$ cat config.mk
export PLATFORM = asap7
export DESIGN_NAME = asiclab_serial_tx
export DESIGN_NICKNAME = d
export VERILOG_FILES = /design/src/rtl/asiclab_tx_pkg.sv /design/src/rtl/asiclab_baud_tick.sv /design/src/rtl/asiclab_serial_tx.sv
export SDC_FILE = /design/constraint.sdc
export NUM_CORES = 1
export LEC_CHECK = 0
export BUFFER_PORTS_ARGS = -buffer_cell BUFx4_ASAP7_75t_R
export CAP_MARGIN = 20
export CORE_AREA = 1 1 6.9 7.1
export CORNER = TC
export DETAILED_ROUTE_END_ITERATION = 6
export DIE_AREA = 0 0 7.9 8.1
export PLACE_DENSITY = 0.86
export SLEW_MARGIN = 10
export SYNTH_ARGS = -nofsm -noshare
export SYNTH_HDL_FRONTEND = slang
export SYNTH_SLANG_ARGS = --single-unit
export TNS_END_PERCENT = 1
$ cat constraint.sdc
# times in ps, capacitances in fF
create_clock -name clk -period 260 [get_ports clk]
set_clock_uncertainty 15 [all_clocks]
set_input_delay 39 -clock clk [delete_from_list [all_inputs] [get_ports clk]]
set_output_delay 39 -clock clk [all_outputs]
set_load 2 [all_outputs]
$ cat src/rtl/asiclab_tx_pkg.sv
// Shared types and limits for the asiclab serial transmitter.
// Frame layout: start bit, 8 data bits sent LSB first, stop bit.
package asiclab_tx_pkg;

  typedef enum logic [1:0] {
    IDLE,
    START,
    DATA,
    STOP
  } tx_state_t;

  localparam int FRAME_BITS       = 10;
  localparam int MIN_CLKS_PER_BIT = 2;
  localparam int MAX_CLKS_PER_BIT = 65535;

endpackage

$ cat src/rtl/asiclab_baud_tick.sv
// Bit-period down-counter. It pulses bit_end on the last cycle of each bit period.
// A restart reloads the counter so that a new frame begins on a full period.
module asiclab_baud_tick
  import asiclab_tx_pkg::*;
#(
  parameter int CLKS_PER_BIT = 16
) (
  input  logic clk,
  input  logic rst,
  input  logic restart,
  output logic bit_end
);

  localparam int W = $clog2(CLKS_PER_BIT);
  localparam logic [W-1:0] RELOAD = W'(CLKS_PER_BIT - 1);

  if (CLKS_PER_BIT < MIN_CLKS_PER_BIT ||
      CLKS_PER_BIT > MAX_CLKS_PER_BIT) begin : g_bad_param
    $error("asiclab_baud_tick: CLKS_PER_BIT out of range");
  end

  logic [W-1:0] cnt_q;
  logic [W-1:0] cnt_d;

  always_comb begin
    cnt_d = cnt_q - W'(1);
    if (restart || cnt_q == '0) begin
      cnt_d = RELOAD;
    end
  end

  always_ff @(posedge clk or posedge rst) begin
    if (rst) begin
      cnt_q <= RELOAD;
    end else begin
      cnt_q <= cnt_d;
    end
  end

  assign bit_end = (cnt_q == '0);

endmodule

$ cat src/rtl/asiclab_serial_tx.sv
// Serial frame transmitter with a valid/ready byte input.
// All outputs are registered. The line idles high.
module asiclab_serial_tx
  import asiclab_tx_pkg::*;
#(
  parameter int CLKS_PER_BIT = 16
) (
  input  logic       clk,
  input  logic       rst,
  input  logic [7:0] tx_data,
  input  logic       tx_valid,
  output logic       tx_ready,
  output logic       tx_line,
  output logic       busy,
  output logic       done
);

  localparam logic [2:0] LAST_BIT = 3'(FRAME_BITS - 3);

  tx_state_t  state_q, state_d;
  logic [7:0] shift_q, shift_d;
  logic [2:0] bit_q, bit_d;
  logic       line_q, line_d;
  logic       ready_q, ready_d;
  logic       busy_q, busy_d;
  logic       done_q, done_d;
  logic       accept;
  logic       bit_end;

  assign accept = tx_valid & ready_q;

  asiclab_baud_tick #(
    .CLKS_PER_BIT(CLKS_PER_BIT)
  ) u_tick (
    .clk    (clk),
    .rst    (rst),
    .restart(accept),
    .bit_end(bit_end)
  );

  always_comb begin
    state_d = state_q;
    shift_d = shift_q;
    bit_d   = bit_q;
    line_d  = line_q;
    ready_d = ready_q;
    busy_d  = busy_q;
    done_d  = 1'b0;
    unique case (state_q)
      IDLE: begin
        ready_d = 1'b1;
        busy_d  = 1'b0;
        line_d  = 1'b1;
        if (accept) begin
          state_d = START;
          shift_d = tx_data;
          bit_d   = '0;
          line_d  = 1'b0;
          ready_d = 1'b0;
          busy_d  = 1'b1;
        end
      end
      START: begin
        if (bit_end) begin
          state_d = DATA;
          bit_d   = '0;
          line_d  = shift_q[0];
        end
      end
      DATA: begin
        if (bit_end) begin
          if (bit_q == LAST_BIT) begin
            state_d = STOP;
            line_d  = 1'b1;
          end else begin
            shift_d = {1'b0, shift_q[7:1]};
            line_d  = shift_q[1];
            bit_d   = bit_q + 3'd1;
          end
        end
      end
      STOP: begin
        if (bit_end) begin
          state_d = IDLE;
          line_d  = 1'b1;
          ready_d = 1'b1;
          busy_d  = 1'b0;
          done_d  = 1'b1;
        end
      end
      default: state_d = IDLE;
    endcase
  end

  always_ff @(posedge clk or posedge rst) begin
    if (rst) begin
      state_q <= IDLE;
      shift_q <= '0;
      bit_q   <= '0;
      line_q  <= 1'b1;
      ready_q <= 1'b0;
      busy_q  <= 1'b0;
      done_q  <= 1'b0;
    end else begin
      state_q <= state_d;
      shift_q <= shift_d;
      bit_q   <= bit_d;
      line_q  <= line_d;
      ready_q <= ready_d;
      busy_q  <= busy_d;
      done_q  <= done_d;
    end
  end

  assign tx_ready = ready_q;
  assign tx_line  = line_q;
  assign busy     = busy_q;
  assign done     = done_q;

endmodule
## Yosys cells after proc, flatten, opt, wreduce, memory -nomap -nowiden

Cells that the tools add are included.

- Register bits after elaboration: 21

- Add/sub/neg operators: 2
- Eq/ne operators: 10
- Bitwise gates (word level): 1
- Muxes and demuxes: 28
- Reduce and logical (&&, ||, !) cells: 11

Operator list:

| operator | count |
|---|---|
| $mux 8 | 3 |
| $pmux 8 s2 | 1 |
| $mux 3 | 4 |
| $mux 2 | 5 |
| $ne 2x2->1 const B | 5 |
| $reduce_and 5->1 | 2 |
| $mux 1 | 9 |
| $pmux 3 s3 | 1 |
| $pmux 2 s4 | 1 |
| $eq 2x2->1 const B | 2 |
| $logic_not 4->1 | 1 |
| $mux 4 | 1 |
| $pmux 1 s2 | 2 |
| $pmux 1 s4 | 1 |
| $reduce_and 4->1 | 1 |
| $reduce_bool 2->1 | 2 |
| $sub 4x1->4 const B | 1 |
| $add 3x1->3 const B | 1 |
| $eq 3x3->1 const B | 1 |
| $reduce_and 3->1 | 1 |
| $reduce_bool 3->1 | 1 |
| $eq 2x1->1 const B | 1 |
| $logic_not 2->1 | 1 |
| $ne 2x1->1 const B | 1 |
| other kinds (3) | 3 |

## Depth between registers and ports, before layout

- Word-level depth: 4
- Depth in mapped cells: 6
- Gate-level depth less buffers: 4

## By module

A second synthesis with hierarchy kept.

- Cell total of the unflattened synthesis: 119
- Area total of the unflattened synthesis: 17.102 um2

By module, submodules not included:

| module | seq. area each (um2) | cells each | instances | area each (um2) |
|---|---|---|---|---|
| asiclab_serial_tx | 6.444 | 103 | 1 | 14.332 |
| asiclab_baud_tick | 1.516 | 16 | 1 | 2.770 |

## Worst setup path after synthesis

No wires, ideal clock.

- Path type: register to register
- Start point: reg bit_q[0]
- End point: reg shift_q[7]
- Slack: -14.2 ps
- Arrival time: 235.6 ps
- Buffers on the path: 0
- Clock period less this slack: 274.2 ps
- Setup time: 23.7 ps
- Cell stages (with the launch flop): 5
- Path through: DFFASRHQNx1 -> OR3x2 -> AND3x4 -> OAI21x1 -> AO32x1

- Longest elaborated chain between the ends: 3

RTL lines:

| what | RTL line | text |
|---|---|---|
| start, declared | asiclab_serial_tx.sv:22 | `logic [2:0] bit_q, bit_d;` |
| start signal, assigned | asiclab_serial_tx.sv:107 | `bit_q <= bit_d;` |
| $eq 3x3->1 | asiclab_serial_tx.sv:72 | `if (bit_q == LAST_BIT) begin` |
| $ne 2x2->1 (no line) | - |  |
| $reduce_and 4->1 (no line) | - |  |
| end signal, assigned | asiclab_serial_tx.sv:106 | `shift_q <= shift_d;` |
| end, declared | asiclab_serial_tx.sv:21 | `logic [7:0] shift_q, shift_d;` |

No other way between the ends.
A chain may end at the register's enable or synchronous reset.

## Worst setup path in the final report

- Start point: reg bit_q[2]
- End point: reg shift_q[0]

The elaborated chain is that of the path after synthesis.

==> out/results.ini <==
[run_status]
outcome = finished clean

[yosys]
synthesis.area_um2 = 17.4
yosys.area.top_type = DFFASRHQNx1
synth-seq-area-share_pct = 45.7
yosysUniqueCellTypes = 35
synth_top_area_share_pct = 45.7
yosysWarnings = 1
synth-seq-cells = 21
ys_top_cells_by_area = DFFASRHQNx1, OAI21x1, AOI22x1
syn_inst = 112
avgSynthCellArea_um2 = 0.155

[route]
route.detailed.drc = 0
drt-total-wl_um = 306
drtIter0Drc = 26
vias = 1185
antenna_left = 0
vias_per_cell = 5.93
dr.pass1.iters = 3
wl_per_cell_um = 1.53

[job]
max_cap_violations = 0

[clock_tree]
clock_latency_ps = 47
path_clk_slew_ps = 37
htree_levels = 1
post_cts_resized = 0
cts.hold.buffers_added = 2
clkSinkCount = 21
postCtsSetupBuffers = 0
cts_buffer_depth = 2
cts_tree = done
numCtsBuffers = 3
root_buffer = BUFx2

[sta]
worst_pin_slew_ps = 125
layout_setup_ws_ps = 12.3
period_needed_ps = 248
fin_crit_sh_pct = 95.3
report.final.slew_viol_count = 0
rsz0062_at_grt = false
max_freq_mhz = 4040
slew_headroom_pct = 60.9
hold_violations = 0
setup_viol_count_final = 0

[floorplanning]
rows = 22
start_util_pct = 50.3
core_um2 = 34.6
die_w_um = 7.90
dieArea_um2 = 64.0
fp.dieH_um = 8.10
io_pins = 15

[global_route]
grt_start_max_net_pins = 21
track_usage_pct = 6.49
grt_pass1_vias = 1149
overflow = 0
grt_pass1_wl_um = 530

[power]
p_leak_nw = 15.7
vdd_drop_max_mv = 11.1
power_density_mw_per_mm2 = 20100

[hold_path]
hp-class = primary input to asynchronous set/reset pin

[final_layout]
final_cell_mix = DFFASRHQNx1, TIEHIx1, BUFx4, BUFx3, INVx1
final_layout_size_suffix_gt1_share_pct = 37.2
fillerInstances = 181
syn2layout_area_growth_pct = 25.3
final_area_um2 = 21.8
final_util_pct = 63.0
nets = 168
register_area_um2 = 7.96
antennaDiodeCount = 0
multi_input_area_um2 = 8.09

[setup_path]
arrival_ps = 261
worst_ep_required_time_ps = 273
crit_type = register to register
critPathMaxFanout = 7
end_kind = register
start_kind = register

[placement]
place_hpwl_um = 234
numPortBuffers = 14
placed_area_um2 = 21.2
gp_congestion = 0.462
dp_slack_ps = 17.1

-- registers in the layout (all words and copies together) (netlist names) --
name	flops
done	1
state_q	2
bit_q	3
tx_ready	1
u_tick.cnt_q	4
shift_q	8
tx_line	1
busy	1
-- kinds of logic (layout without fill, tap and decap cells) --
family          count (synthesis)  after routing  share of synthesized area (%)
compound gates                 41             41                           28.6
simple gates                   26             26                           14.2
flops                          21             21                           45.7
buf+inv                        19             43                           7.54
xor+xnor                        4              4                           3.69
other cells                     1             21                          0.251
-- layer usage --
layer  wire length (um)  vias up  share of wire [%]  track usage (%)
M5                    4        0                1.3             1.52
M7                    0        -                  0                0
M2                  110      663                 36             15.4
M6                    0        0                  0                0
M4                   26        6                8.5             2.02
M1                    -      461                  -                -
M3                  164       55                 54             12.9
-- power by group --
group | leakage [nW] | total (mW) | switching (mW) | internal, mW
clock | 0.512 | 0.0580 | 0.0299 | 0.0280
sequential | 3.72 | 0.177 | 0.0286 | 0.148
combinational | 11.5 | 0.203 | 0.104 | 0.0987
-- per-stage QoR --
stage               TNS (ps)  std cells  total power, mW  hold slack (ps)
floorplan              -6.57        132            0.341             31.1
global placement           0        194            0.379             41.1
detailed placement         0        194            0.383             41.6
CTS                        0        200            0.439             5.81
global route               0        200            0.453             5.96
finish                     0        200            0.438             5.61
-- Yosys cell counts --
| master | number |
|---|---|
| DFFASRHQNx1 | 21 |
| AOI22x1 | 6 |
| AO32x1 | 1 |
| XNOR2x2 | 3 |
| INVx4 | 1 |
| INVx3 | 1 |
| OAI22x1 | 1 |
| NAND2x1 | 7 |
| AO22x1 | 1 |
| AO22x2 | 1 |
| AND3x4 | 1 |
| OR3x1 | 1 |
| AND4x2 | 1 |
| AO221x1 | 1 |
| AND3x1 | 4 |
| OR2x2 | 1 |
| AND3x2 | 1 |
| AO221x2 | 1 |
| OA211x2 | 7 |
| XOR2x2 | 1 |
| OAI21x1 | 9 |
| AOI21x1 | 3 |
| OR3x2 | 1 |
| AND2x2 | 4 |
| TIEHIx1 | 1 |
| BUFx5 | 1 |
| BUFx3 | 1 |
| AND4x1 | 2 |
| BUFx6f | 2 |
| NOR2x1 | 3 |
| AO21x1 | 6 |
| BUFx2 | 3 |
| INVx1 | 10 |
| OA21x2 | 3 |
| AOI221x1 | 1 |
-- worst paths after layout --
path                                    to  slack [ps]        from  cells after the start
max                             shift_q[0]          12    bit_q[2]                      4
max in group asynchronous       state_q[0]         145         rst                      3
max reg2reg                     shift_q[0]          12    bit_q[2]                      4
min in group clk           u_tick.cnt_q[0]          18    tx_valid                      3
min reg2reg                     shift_q[2]          41  shift_q[2]                      1
min                               tx_ready           6         rst                      2
-- critical path, stage by stage, from the launching register on --
cell	delay [ps]
DFFASRHQNx1	76
OR3x2	48
AND3x4	31
OR2x2	38
AOI22x1	19
-- cell type report --
cell class                 instances  area share [%]
timing repair buffer              27            11.6
sequential                        21            36.5
tap                               44            5.88
multi-input combinational         71            37.1
clock buffer                       4            1.94
inverter                          12            2.74
tie                               21            4.21
No activity file was read; power rests on OpenSTA's default activity.
